`src/rtl/sram_stage_sequencer.sv`:
```
// Top-level sequencer: loads an image over UART, runs the masked processing stages in
// index order, then hands the SRAM back to VGA. Owns the SRAM port multiplexer.
module sram_stage_sequencer #(
    parameter int unsigned NUM_STAGES = 3,
    parameter logic [25:0] RX_TIMEOUT = 26'd49999999,
    parameter bit          SKIP_UART  = 1'b0,
    localparam int unsigned AW  = 18,
    localparam int unsigned DW  = 16,
    localparam int unsigned TW  = 26,
    localparam int unsigned IW  = 3,
    localparam int unsigned IXW = IW + 1
) (
    input  logic                     Clock,
    input  logic                     Resetn,
    input  logic                     Start_I,
    input  logic [NUM_STAGES-1:0]    Stage_mask_I,
    input  logic [AW-1:0]            UART_addr_I,
    input  logic [DW-1:0]            UART_wdata_I,
    input  logic                     UART_we_n_I,
    output logic                     UART_init_O,
    output logic                     UART_enable_O,
    output logic [NUM_STAGES-1:0]    Stage_enable_O,
    input  logic [NUM_STAGES-1:0]    Stage_done_I,
    input  logic [AW*NUM_STAGES-1:0] Stage_addr_I,
    input  logic [DW*NUM_STAGES-1:0] Stage_wdata_I,
    input  logic [NUM_STAGES-1:0]    Stage_we_n_I,
    input  logic [AW-1:0]            VGA_addr_I,
    output logic                     VGA_enable_O,
    output logic [AW-1:0]            SRAM_address_O,
    output logic [DW-1:0]            SRAM_write_data_O,
    output logic                     SRAM_we_n_O,
    output logic [2:0]               State_O,
    output logic [IW-1:0]            Stage_idx_O,
    output logic                     Busy_O
);

    typedef enum logic [2:0] {
        S_IDLE      = 3'd0,
        S_UART_INIT = 3'd1,
        S_UART_WAIT = 3'd2,
        S_STAGE_RUN = 3'd3,
        S_STAGE_GAP = 3'd4,
        S_FINISH    = 3'd5
    } state_t;

    state_t                state;
    state_t                state_next;
    logic [IW-1:0]         stage_idx;
    logic [IW-1:0]         idx_next;
    logic [NUM_STAGES-1:0] mask_q;
    logic [NUM_STAGES-1:0] mask_next;
    logic [TW-1:0]         timer;

    logic [NUM_STAGES-1:0] search_mask;
    logic [IXW-1:0]        search_from;
    logic                  sel_found;
    logic [IW-1:0]         sel_idx;
    logic                  cur_done;
    logic                  do_select;

    logic                  uart_init_d;
    logic                  uart_enable_d;
    logic                  vga_enable_d;
    logic                  busy_d;
    logic [NUM_STAGES-1:0] stage_enable_d;

    // Lowest masked stage at or above search_from; the mask is not yet latched in S_IDLE.
    always_comb begin
        search_mask = (state == S_IDLE) ? Stage_mask_I : mask_q;
        search_from = (state == S_STAGE_GAP) ? ({1'b0, stage_idx} + IXW'(1)) : '0;
        sel_found   = 1'b0;
        sel_idx     = '0;
        for (int k = 0; k < int'(NUM_STAGES); k++) begin
            if (!sel_found && search_mask[k] && (IXW'(k) >= search_from)) begin
                sel_found = 1'b1;
                sel_idx   = IW'(k);
            end
        end
    end

    // Only the done pulse of the stage currently running counts.
    always_comb begin
        cur_done = 1'b0;
        for (int k = 0; k < int'(NUM_STAGES); k++) begin
            if ((stage_idx == IW'(k)) && Stage_done_I[k]) begin
                cur_done = 1'b1;
            end
        end
    end

    // State register.
    always_ff @(posedge Clock or negedge Resetn) begin
        if (!Resetn) begin
            state     <= S_IDLE;
            stage_idx <= '0;
            mask_q    <= '0;
        end else begin
            state     <= state_next;
            stage_idx <= idx_next;
            mask_q    <= mask_next;
        end
    end

    // Next-state logic.
    always_comb begin
        state_next = state;
        idx_next   = stage_idx;
        mask_next  = mask_q;
        do_select  = 1'b0;
        unique case (state)
            S_IDLE: begin
                if (Start_I) begin
                    mask_next = Stage_mask_I;
                    idx_next  = '0;
                    if (SKIP_UART) begin
                        do_select = 1'b1;
                    end else begin
                        state_next = S_UART_INIT;
                    end
                end
            end
            S_UART_INIT: state_next = S_UART_WAIT;
            S_UART_WAIT: begin
                if ((timer == RX_TIMEOUT) && (UART_addr_I != '0)) begin
                    do_select = 1'b1;
                end
            end
            S_STAGE_RUN: begin
                if (cur_done) begin
                    state_next = S_STAGE_GAP;
                end
            end
            S_STAGE_GAP: do_select = 1'b1;
            S_FINISH: begin
                state_next = S_IDLE;
                idx_next   = '0;
            end
            default: begin
                state_next = S_IDLE;
                idx_next   = '0;
            end
        endcase
        if (do_select) begin
            if (sel_found) begin
                state_next = S_STAGE_RUN;
                idx_next   = sel_idx;
            end else begin
                state_next = S_FINISH;
                idx_next   = '0;
            end
        end
    end

    // Output logic: next values of the registered outputs plus the combinational SRAM mux.
    always_comb begin
        uart_init_d       = 1'b0;
        uart_enable_d     = 1'b0;
        vga_enable_d      = 1'b0;
        busy_d            = 1'b0;
        stage_enable_d    = '0;
        SRAM_address_O    = VGA_addr_I;
        SRAM_write_data_O = '0;
        SRAM_we_n_O       = 1'b1;

        uart_enable_d = (state_next == S_UART_INIT);
        uart_init_d   = ((state == S_IDLE) && (state_next == S_UART_INIT)) ||
                        ((state == S_UART_WAIT) && (state_next != S_UART_WAIT));
        vga_enable_d  = (state_next == S_IDLE) || (state_next == S_FINISH);
        busy_d        = (state_next != S_IDLE);
        if (state_next == S_STAGE_RUN) begin
            stage_enable_d = NUM_STAGES'(1) << idx_next;
        end

        if ((state == S_UART_INIT) || (state == S_UART_WAIT)) begin
            SRAM_address_O    = UART_addr_I;
            SRAM_write_data_O = UART_wdata_I;
            SRAM_we_n_O       = UART_we_n_I;
        end else if (state == S_STAGE_RUN) begin
            for (int k = 0; k < int'(NUM_STAGES); k++) begin
                if (stage_idx == IW'(k)) begin
                    SRAM_address_O    = Stage_addr_I[AW*k +: AW];
                    SRAM_write_data_O = Stage_wdata_I[DW*k +: DW];
                    SRAM_we_n_O       = Stage_we_n_I[k];
                end
            end
        end
    end

    // Registered status and control outputs.
    always_ff @(posedge Clock or negedge Resetn) begin
        if (!Resetn) begin
            UART_init_O    <= 1'b0;
            UART_enable_O  <= 1'b0;
            VGA_enable_O   <= 1'b1;
            Busy_O         <= 1'b0;
            Stage_enable_O <= '0;
        end else begin
            UART_init_O    <= uart_init_d;
            UART_enable_O  <= uart_enable_d;
            VGA_enable_O   <= vga_enable_d;
            Busy_O         <= busy_d;
            Stage_enable_O <= stage_enable_d;
        end
    end

    // Receive idle timer: restarts on every UART write or receiver re-init, saturates.
    always_ff @(posedge Clock or negedge Resetn) begin
        if (!Resetn) begin
            timer <= '0;
        end else if (UART_init_O || !UART_we_n_I) begin
            timer <= '0;
        end else if (timer != '1) begin
            timer <= timer + TW'(1);
        end
    end

    assign State_O     = state;
    assign Stage_idx_O = stage_idx;

endmodule

```
`config.mk`:
```
export PLATFORM = ihp-sg13g2
export DESIGN_NAME = sram_stage_sequencer
export DESIGN_NICKNAME = d
export VERILOG_FILES = /design/src/rtl/sram_stage_sequencer.sv
export SDC_FILE = /design/constraint.sdc
export NUM_CORES = 1
export LEC_CHECK = 0
export BUFFER_PORTS_ARGS = -buffer_cell sg13g2_buf_2
export CORE_MARGIN = 35
export CORE_UTILIZATION = 35
export CTS_CLUSTER_SIZE = 7
export DETAILED_ROUTE_END_ITERATION = 12
export PLACE_DENSITY = 0.73
export REMOVE_ABC_BUFFERS = 1
export SETUP_SLACK_MARGIN = 0.1
export SYNTH_ARGS = -nofsm -noshare
export SYNTH_HDL_FRONTEND = slang
export SYNTH_SLANG_ARGS = --single-unit
```
`constraint.sdc`:
```
create_clock -name Clock -period 1.89 [get_ports Clock]
set_clock_uncertainty 0.1 [all_clocks]
set_input_delay 0.2835 -clock Clock [delete_from_list [all_inputs] [get_ports Clock]]
set_output_delay 0.2835 -clock Clock [all_outputs]
set_load 0.02 [all_outputs]
```
==> metrics.txt, run 1 <==
most numerous cell in the Yosys netlist=o21ai_1; CTS Buf Count=9; Ant. Diodes=0; period utilization=92.0%; sequential power share=about a third; num rows=35; Sw Ratio=between 40% and 50%; first-pass GRT wire length=roughly 35 mm; DRT Pass-1 Iters=4; dpl cells=742; io pins=215; syn_area_per_cell=about 13 sq um; # setup viols final=0; Clk network pwr share=under 10%; yosys warns=1; Detailed Route Iter0 Violations=between 200 and 300; non-filler cells in the finished layout=approximately 770; Die ar.=42600 sq um; GRT Overall Usage=7.46%; WL per Instance=approximately 34 um; deepest clock path buffer count=2; Vias/cell=just over 6; pwr/cell area=between 400 and 500 nW/um^2; top cells by count, synth=o21ai_1 (77), nand2_1 (55), a21oi_1 (50); Max Clk Rate=~580 MHz; detailed placer's ending HPWL=22.6 mm; Worst-Margin Slew=around 0.27 ns; max-fanout violation count=0; largest net degree at the start of global routing=9; WS Path Type=reg2out; share of the synthesized area in the top cell type=a little under a third; share of cells above drive strength 1=35.1%; CP peak stage delay=about 0.2 ns; static leakage=624 nW; Initial Utilization=a little over a third; H-tree Lvls=3; area grow syn2layout=36.2%; Hold Buf Count CTS=0; Cell Area, Synth=~6500 sq um; sequential fraction of the synthesis area=31.6%; RSZ-0062 raised after global routing=true; Synth cell types=37; Critical Path RT=roughly 1.5 ns; Main synth FF type=dfrbpq_1; worst vdd rail ir drop=approximately 0.0083 V; Die Y=206 um; top post-synthesis cells by area=dfrbpq_1 (32%), o21ai_1 (11%), a21oi_1 (7.0%), a22oi_1 (6.2%), nand2_1 (6.1%); Die Wd=206 um; Tapcell Cnt=0; vias in the first global route=4596; Setup crit end kind=primary output; Yosys reg bits=42; Hold/Removal Path Class=in2reg; CP Launch Type=register; Total Wirelength=25.9 mm; ANT nets after route=0; Switching Power=1.76 mW; Pint=~2.6 mW; CP top delay family=buffers and inverters; Gate power share=between 50% and 60%; Slew Viols, Final=0; status=finished clean; CP cell instances=buf_1 > xnor2_1 > nor2_2 > buf_4 > buf_4 > buf_1 > nand2_1 > o21ai_1 > buf_2; Max Cap Viol=0; arrival time at the worst endpoint=between 1 and 1.5 ns; Residual DRC=0; Final Hold Viols=0; CTS clk-pin slew, worst paths=0.04 ns; total grt overflow=0; PortBufs=between 200 and 250; setup ws final=0.151 ns; Synth Instances=about 500; total power=between 4 and 5 mW; final instance area=a little under 9000 sq um; dpl ws=around 0.15 ns; Vias=between 4000 and 5000; CP bufs+invs=5; initial antenna violation count=0; GP Congestion=0.669; cell taking the most area after synthesis=dfrbpq_1; CP Max Fanout=8; Clock Latency Late Sink=around 0.23 ns; fin nets=935; DP Area=approximately 8500 sq um; Slew HR=roughly nine tenths; crit path time final=~1.7 ns; slowest stage cell on the critical path=dfrbpq_2; CTS tree=built; Num Clock Sinks=42; Root Buffer=buf_4; Core Box Area=18000 sq um
-- kinds of logic after synthesis --
family | synth area share (%)
XOR/XNOR | 4.01
AO/OA/AOI/OAI | 24.5
multiplexers | 2.53
buffers and inverters | 10.4
flip-flops | 31.6
AND/OR/NAND/NOR | 26.9
-- final timing paths --
check	depth (start not counted)	start	slack [ns]	end
min in group asynchronous	1	Resetn	0.17	timer[23]$_DFFE_PN0P_
min reg2reg	1	mask_q[2]$_DFFE_PN0P_	0.23	mask_q[2]$_DFFE_PN0P_
min	2	Stage_mask_I[2]	0.16	mask_q[2]$_DFFE_PN0P_
max	9	State_O[0]$_DFF_PN0_	0.15	SRAM_address_O[16]
max reg2reg	9	State_O[0]$_DFF_PN0_	0.21	Stage_enable_O[0]$_DFF_PN0_
max in group asynchronous	3	Resetn	1.05	Stage_enable_O[1]$_DFF_PN0_
-- power by group through the flow --
| stage | Combinational [mW] | Sequential, mW | Clock, mW |
|---|---|---|---|
| final | 2.55 | 1.42 | 0.379 |
| after detailed placement | 2.42 | 1.44 | 0 |
| after floorplan | 1.23 | 1.49 | 0 |
| after global routing | 2.73 | 1.43 | 0.427 |
| after global placement | 2.37 | 1.43 | 0 |
| after CTS | 2.45 | 1.43 | 0.392 |
-- stage by stage --
step	TNS [ns]	utilization, %	hold slack, ns
floorplan	-19.28	-	0.199
global placement	0	47.0	0.210
detailed placement	0	47.0	0.214
CTS	0	48.2	0.149
global route	0	49.2	0.137
finish	0	49.2	0.158
-- placed cells by master (no fill, tap or decap), types with 16 or more instances in the layout --
cell type	count
buf_2	228
o21ai_1	77
nand2_1	54
buf_1	53
a21oi_1	50
and2_1	43
inv_1	39
dfrbpq_1	37
a22oi_1	37
nor2_1	23
nand3_1	16
buf_4	16
-- area by class of cell --
type                    instances  area [sq um]
flip-flops and latches         42          2070
repair buffers                292          2650
clock buffers                   9           131
fillers                      1100          9160
clock inverters                 6          32.7
inverters                      35           198
multi-input cells             388          3800
-- sequential cells by signal, summed over array words and instances (netlist names) --
signal          count
State_O             3
Stage_enable_O      3
UART_enable_O       1
timer              26
Busy_O              1
UART_init_O         1
Stage_idx_O         3
VGA_enable_O        1
mask_q              3
-- worst reg2reg max path, stage by stage, from the launching register on --
cell and delay [ns]:
dfrbpq_2 0.20, buf_1 0.09, buf_1 0.10, nor4_1 0.12, nand4_1 0.17, nor4_2 0.22
a21oi_2 0.10, a22oi_1 0.18, nand3_1 0.16, nor2_1 0.10
-- metal layers --
| metal | routed length, um | GRT usage, % |
|---|---|---|
| Metal2 | 12100 | 16.8 |
| Metal3 | 12800 | 13.3 |
| Metal4 | 911 | 0.0309 |
| Metal5 | 23 | 0 |
-- repair_timing --
item	in CTS	in global routing
setup buffers	3	12
endpoints found under the setup margin	32	39
gates resized for setup	15	19
pin swaps	0	15
No activity file was read; power rests on OpenSTA's default activity.
==> run 2: changes to the inputs <==
--- a/config.mk
+++ b/config.mk
@@ -5,7 +5,7 @@
 export SDC_FILE = /design/constraint.sdc
 export NUM_CORES = 1
 export LEC_CHECK = 0
-export BUFFER_PORTS_ARGS = -buffer_cell sg13g2_buf_2
+export BUFFER_PORTS_ARGS = -buffer_cell sg13g2_buf_1
 export CORE_MARGIN = 35
 export CORE_UTILIZATION = 35
 export CTS_CLUSTER_SIZE = 7
==> run 2 against run 1 <==
  * Highest routed layer is now Metal4
  * Final area fell by 5.3%
  * Non-clock buffer count fell by 7
  * Maximum frequency rose by 0.76%
  * Combinational power fell by 8.6%
  * First-iteration DRC count fell by 26%
==> metrics.txt, run 2 (synthesis results as in run 1) <==
detailed placer's ending HPWL=21.1 mm (-6.8%); setup TNS=0 ns (unchanged); register area=2060 sq um (-0.35%); CP Max Fanout=8 (unchanged); reg2reg path depth=8 (-1); CTS clk-pin slew, worst paths=0.05 ns (about the same); Total Wirelength=24.1 mm (-6.7%); Worst-Margin Slew=0.266 ns (+0.00110 ns); status=finished clean; GRT Overall Usage=7.04% (-0.42 points); multi-input logic area=3790 sq um (-0.24%); Hold/Removal Path Class=in2reg; deepest clock path buffer count=2 (unchanged); arrival time at the worst endpoint=1.34 ns (-0.02 ns); initial antenna violation count=0 (unchanged); Tapcell Cnt=0 (unchanged); largest net degree at the start of global routing=9 (unchanged); RSZ-0062 raised after global routing=true; Layout Utilization=46.6% (-2.6 points); fin nets=928 (-0.75%); Vias=4483 (-6.2%); CP peak stage delay=0.20 ns (about the same); Most flops, register=timer; total grt overflow=0 (unchanged); Clock Latency Late Sink=0.23 ns (about the same); crit path time final=1.73 ns (-0.0132 ns); dpl cells=742 (unchanged); first-pass GRT wire length=33.1 mm (-6.1%); PortBufs=214 (unchanged); Final Hold Viols=0 (unchanged); dpl ws=0.178 ns (+0.0247 ns); non-filler cells in the finished layout=765 (-0.91%); max-fanout violation count=0 (unchanged); Max Cap Viol=0 (unchanged); period utilization=91.3% (-0.70 points); Die Y=206 um (unchanged); Max Clk Rate=580 MHz (+0.76%); Core Box Area=18000 sq um (unchanged); Initial Utilization=36.1% (unchanged); WS Path Type=reg2out; CP cell instances=nand2_1 > nand2b_1 > nor2_2 > o21ai_1 > buf_2 > a22oi_1 > o21ai_1 > buf_2; num rows=35 (unchanged); share of cells above drive strength 1=9.93% (-25 points); DRT Pass-1 Iters=4 (unchanged); Ant. Diodes=0 (unchanged); area grow syn2layout=29.0%; CTS tree=built; H-tree Lvls=3 (unchanged); Hold Buf Count CTS=0 (unchanged); Critical Path RT=1.51 ns (about the same); Setup crit end kind=primary output; io pins=215 (unchanged); static leakage=625 nW (+0.20%); Num Clock Sinks=42 (unchanged); # setup viols final=0 (unchanged); GP Congestion=0.665 (-0.67%); Fill cells=1182 (+7.5%); Slew HR=89.4% (about the same); Vias/cell=5.86 (-5.4%); CP Launch Type=register; Die Wd=206 um (unchanged); ANT nets after route=0 (unchanged); commonest non-fill, non-tap cells in the layout=buf_1 (235), o21ai_1 (77), nand2_1 (55), a21oi_1 (50); WL per Instance=31.5 um (-5.9%); worst vdd rail ir drop=0.0127 V (+53%); pwr/cell area=490 nW/um^2 (about the same); Die ar.=42600 sq um (unchanged); slowest stage cell on the critical path=dfrbpq_1; CTS Buf Count=9 (unchanged); most common cell after layout, fill and taps aside=buf_1; setup ws final=0.165 ns (+0.0132 ns); Root Buffer=buf_4; Slew Viols, Final=0 (unchanged); vias in the first global route=4466 (-2.8%); Largest register FFs=26 (unchanged); Detailed Route Iter0 Violations=210 (-26%); Hold Slack=0.160 ns (+0.00211 ns); Worst Hold Depth=2 (unchanged); Residual DRC=0 (unchanged)
-- run 2: cell types whose count changed in the layout (fill, tap and decap cells not counted), moves of 4 or more --
cell	delta
dfrbpq_1	+4
buf_8	-4
buf_1	+182
buf_2	-185
dfrbpq_2	-4
-- run 2: critical path, delay by kind of cell (launching register included) --
kind                   cells  cell delay [ns]
AO/OA/AOI/OAI              3             0.34
buffers and inverters      2             0.27
flip-flops                 1             0.20
AND/OR/NAND/NOR            3             0.29
-- run 2: worst paths after layout --
path / to / slack, ns / from
min in group asynchronous: timer[2]$_DFFE_PN0P_ / 0.25 / Resetn
min reg2reg: mask_q[2]$_DFFE_PN0P_ / 0.22 / mask_q[2]$_DFFE_PN0P_
min: mask_q[2]$_DFFE_PN0P_ / 0.16 / Stage_mask_I[2]
max: SRAM_address_O[5] / 0.16 / State_O[0]$_DFF_PN0_
max in group asynchronous: Stage_enable_O[1]$_DFF_PN0_ / 1.00 / Resetn
max reg2reg: Stage_enable_O[2]$_DFF_PN0_ / 0.30 / State_O[0]$_DFF_PN0_
-- run 2: layout make-up --
cell class / instances / share of cell area, %
multi-input combinational: 388 / 45.1
clock inverter: 6 / 0.389
clock buffer: 9 / 1.55
inverter: 35 / 2.31
sequential: 42 / 24.5
timing repair buffer: 285 / 26.1
-- run 2: through the flow --
| step | total power, mW | instance area [sq um] |
|---|---|---|
| 2_1_floorplan | 2.72 | 6030 |
| 3_3_place_gp | 3.57 | 8050 |
| 3_5_place_dp | 3.58 | 8050 |
| 4_1_cts | 4.00 | 8250 |
| 5_1_grt | 4.36 | 8400 |
| 6_report | 4.12 | 8400 |
-- run 2: power by group --
part / total [mW] / switching, mW / internal, mW
registers: 1.41 / 0.0465 / 1.36
clock network: 0.384 / 0.199 / 0.184
logic: 2.33 / 1.45 / 0.878
-- run 2: layer usage --
metal | routed length [um] | vias up | GRT usage (%)
Metal2 | 11200 | 2086 | 15.4
Metal1 | - | 2308 | -
Metal3 | 12500 | 89 | 13.0
Metal5 | 0 | - | 0
Metal4 | 417 | 0 | 0
-- run 2: what timing repair did --
action,4_1_cts,5_1_grt
setup buffers,1,7
gates cloned,0,0
gates resized for setup,16,43
endpoints found under the setup margin,33,36
pin swaps,1,1
==> run 3: changes to the inputs <==
--- a/config.mk
+++ b/config.mk
@@ -5,6 +5,7 @@
 export SDC_FILE = /design/constraint.sdc
 export NUM_CORES = 1
 export LEC_CHECK = 0
+export ABC_AREA = 0
 export BUFFER_PORTS_ARGS = -buffer_cell sg13g2_buf_1
 export CORE_MARGIN = 35
 export CORE_UTILIZATION = 35
==> constraint.sdc (replaced) <==
create_clock -name Clock -period 1.8 [get_ports Clock]
set_clock_uncertainty 0.1 [all_clocks]
set_input_delay 0.27 -clock Clock [delete_from_list [all_inputs] [get_ports Clock]]
set_output_delay 0.27 -clock Clock [all_outputs]
set_load 0.02 [all_outputs]
==> run 3 against run 2 <==
  * Routed wire length up 1.1%
  * Global-route usage about the same
  * Setup slack worse by 0.078 ns
  * Highest routed layer is now Metal5
  * Largest power group unchanged
  * First-iteration DRC count up 37%
  * Critical path depth up 1
==> metrics.txt, run 3 (synthesis results as in run 1) <==
Final Hold Viols=0 (unchanged); CTS clk-pin slew, worst paths=0.05 ns (about the same); status=finished clean; Vias/cell=5.85 (-0.14%); Critical Path RT=1.43 ns (-0.08 ns); first-pass GRT wire length=33.0 mm (-0.26%); fin nets=939 (+1.2%); area grow syn2layout=34.4%; pwr/cell area=527 nW/um^2 (+7.5%); Die Y=206 um (unchanged); Max Clk Rate=584 MHz; CP top delay family=buffers and inverters; DRT Metal2 WL=11.3 mm (+0.60%); Die ar.=42600 sq um (unchanged); Setup crit end kind=primary output; total grt overflow=0 (unchanged); Residual DRC=0 (unchanged); WL per Instance=31.4 um (-0.35%); deepest clock path buffer count=2 (unchanged); Clock Latency Late Sink=0.23 ns (about the same); Largest register FFs=26 (unchanged); Core Box Area=18000 sq um (unchanged); Root Buffer=buf_4; crit path time final=1.71 ns; Hold Slack=0.144 ns (-0.0157 ns); Hold/Removal Path Class=in2reg; Total Wirelength=24.4 mm (+1.1%); most common cell after layout, fill and taps aside=buf_1; CP peak stage delay=0.20 ns (about the same); non-filler cells in the finished layout=776 (+1.4%); worst vdd rail ir drop=0.00751 V (-41%); vias in the first global route=4369 (-2.2%); most used routing layer in global routing=Metal2; Tapcell Cnt=0 (unchanged); CP Max Fanout=7 (-1); CTS Buf Count=9 (unchanged); wire length on Metal4=615 um (+47%); detailed placer's ending HPWL=21.1 mm (+0.11%); GP Congestion=0.667 (+0.39%); PortBufs=214 (unchanged); Most flops, register=timer; DRT Pass-1 Iters=4 (unchanged); largest net degree at the start of global routing=9 (unchanged); # setup viols final=0 (unchanged); grt Metal4 use=0.165% (+0.16 points); max-fanout violation count=0 (unchanged); Ant. Diodes=0 (unchanged); share of cells above drive strength 1=13.1% (+3.2 points); Metal3 Use GR=13.0% (+0.073 points); total power=4.62 mW (+12%); initial antenna violation count=0 (unchanged); CP Launch Type=register; arrival time at the worst endpoint=1.34 ns (about the same); CTS tree=built; Hold Buf Count CTS=0 (unchanged); io pins=215 (unchanged); Fill cells=1134 (-4.1%); CP bufs+invs=3 (+1); WS Path Type=reg2out; Max Cap Viol=0 (unchanged); Vias=4541 (+1.3%); dpl cells=745 (+0.40%); CP cell instances=nand2_2 > nand2b_2 > nor2_2 > o21ai_1 > buf_2 > buf_8 > a22oi_1 > o21ai_1 > buf_2; GRT Overall Usage=7.06% (+0.018 points); Metal3 WL=12.5 mm (-0.13%); H-tree Lvls=3 (unchanged); Initial Utilization=36.1% (unchanged); RSZ-0062 raised after global routing=true; num rows=35 (unchanged); static leakage=619 nW (-0.94%); ANT nets after route=0 (unchanged); Slew HR=90.4% (+0.99 points); slowest stage cell on the critical path=dfrbpq_2; Die Wd=206 um (unchanged); commonest non-fill, non-tap cells in the layout=buf_1 (225), o21ai_1 (77), nand2_1 (54), buf_2 (52), a21oi_1 (50); Metal2 Usage GRT=15.2% (-0.17 points); Num Clock Sinks=42 (unchanged); Slew Viols, Final=0 (unchanged); Detailed Route Iter0 Violations=288 (+37%); period utilization=between 90% and 100%; Worst-Margin Slew=0.242 ns (-0.0248 ns)
run 3: layer usage:
layer / part of all wire [%] / vias up
Metal1: - / 2326
Metal4: 2.5 / 2
Metal2: 46 / 2104
Metal3: 51 / 109
Metal5: 0.057 / -
run 3: final timing paths:
kind,from,end,slack [ns],cells after the start
min in group asynchronous,Resetn,timer[5]$_DFFE_PN0P_,0.21,1
worst min register to register,timer[22]$_DFFE_PN0P_,timer[22]$_DFFE_PN0P_,0.23,2
worst min-delay path,Stage_mask_I[0],mask_q[0]$_DFFE_PN0P_,0.14,2
worst max-delay path,State_O[1]$_DFF_PN0_,SRAM_address_O[11],0.09,9
max in group asynchronous,Resetn,timer[23]$_DFFE_PN0P_,0.93,3
worst max register to register,timer[9]$_DFFE_PN0P_,timer[23]$_DFFE_PN0P_,0.20,7
run 3: stage by stage:
step	cell area, sq um	setup slack (ns)	setup TNS [ns]	utilization, %
3_5_place_dp	8080	0.130	0	44.8
3_3_place_gp	8080	0.169	0	44.8
5_1_grt	8760	0.0177	0	48.6
6_report	8760	0.0864	0	48.6
2_1_floorplan	6030	-0.690	-22.71	-
4_1_cts	8360	0.0870	0	46.3
run 3: cell type report:
| class | count | area [sq um] | area share (%) |
|---|---|---|---|
| Clock inverter | 6 | 32.7 | 0.373 |
| Clock buffer | 9 | 131 | 1.49 |
| Sequential cell | 42 | 2060 | 23.6 |
| Inverter | 35 | 194 | 2.22 |
| Multi-Input combinational cell | 388 | 3800 | 43.4 |
| Timing Repair Buffer | 296 | 2540 | 29.0 |
run 3: power by group:
| group | switching (mW) | internal, mW |
|---|---|---|
| Sequential | 0.0524 | 1.43 |
| Clock | 0.209 | 0.193 |
| Combinational | 1.59 | 1.13 |
run 3: repair_timing:
action | in CTS | in global routing
pin swaps | 1 | 14
setup endpoints to repair | 35 | 46
setup buffers | 3 | 13
gates resized for setup | 33 | 65
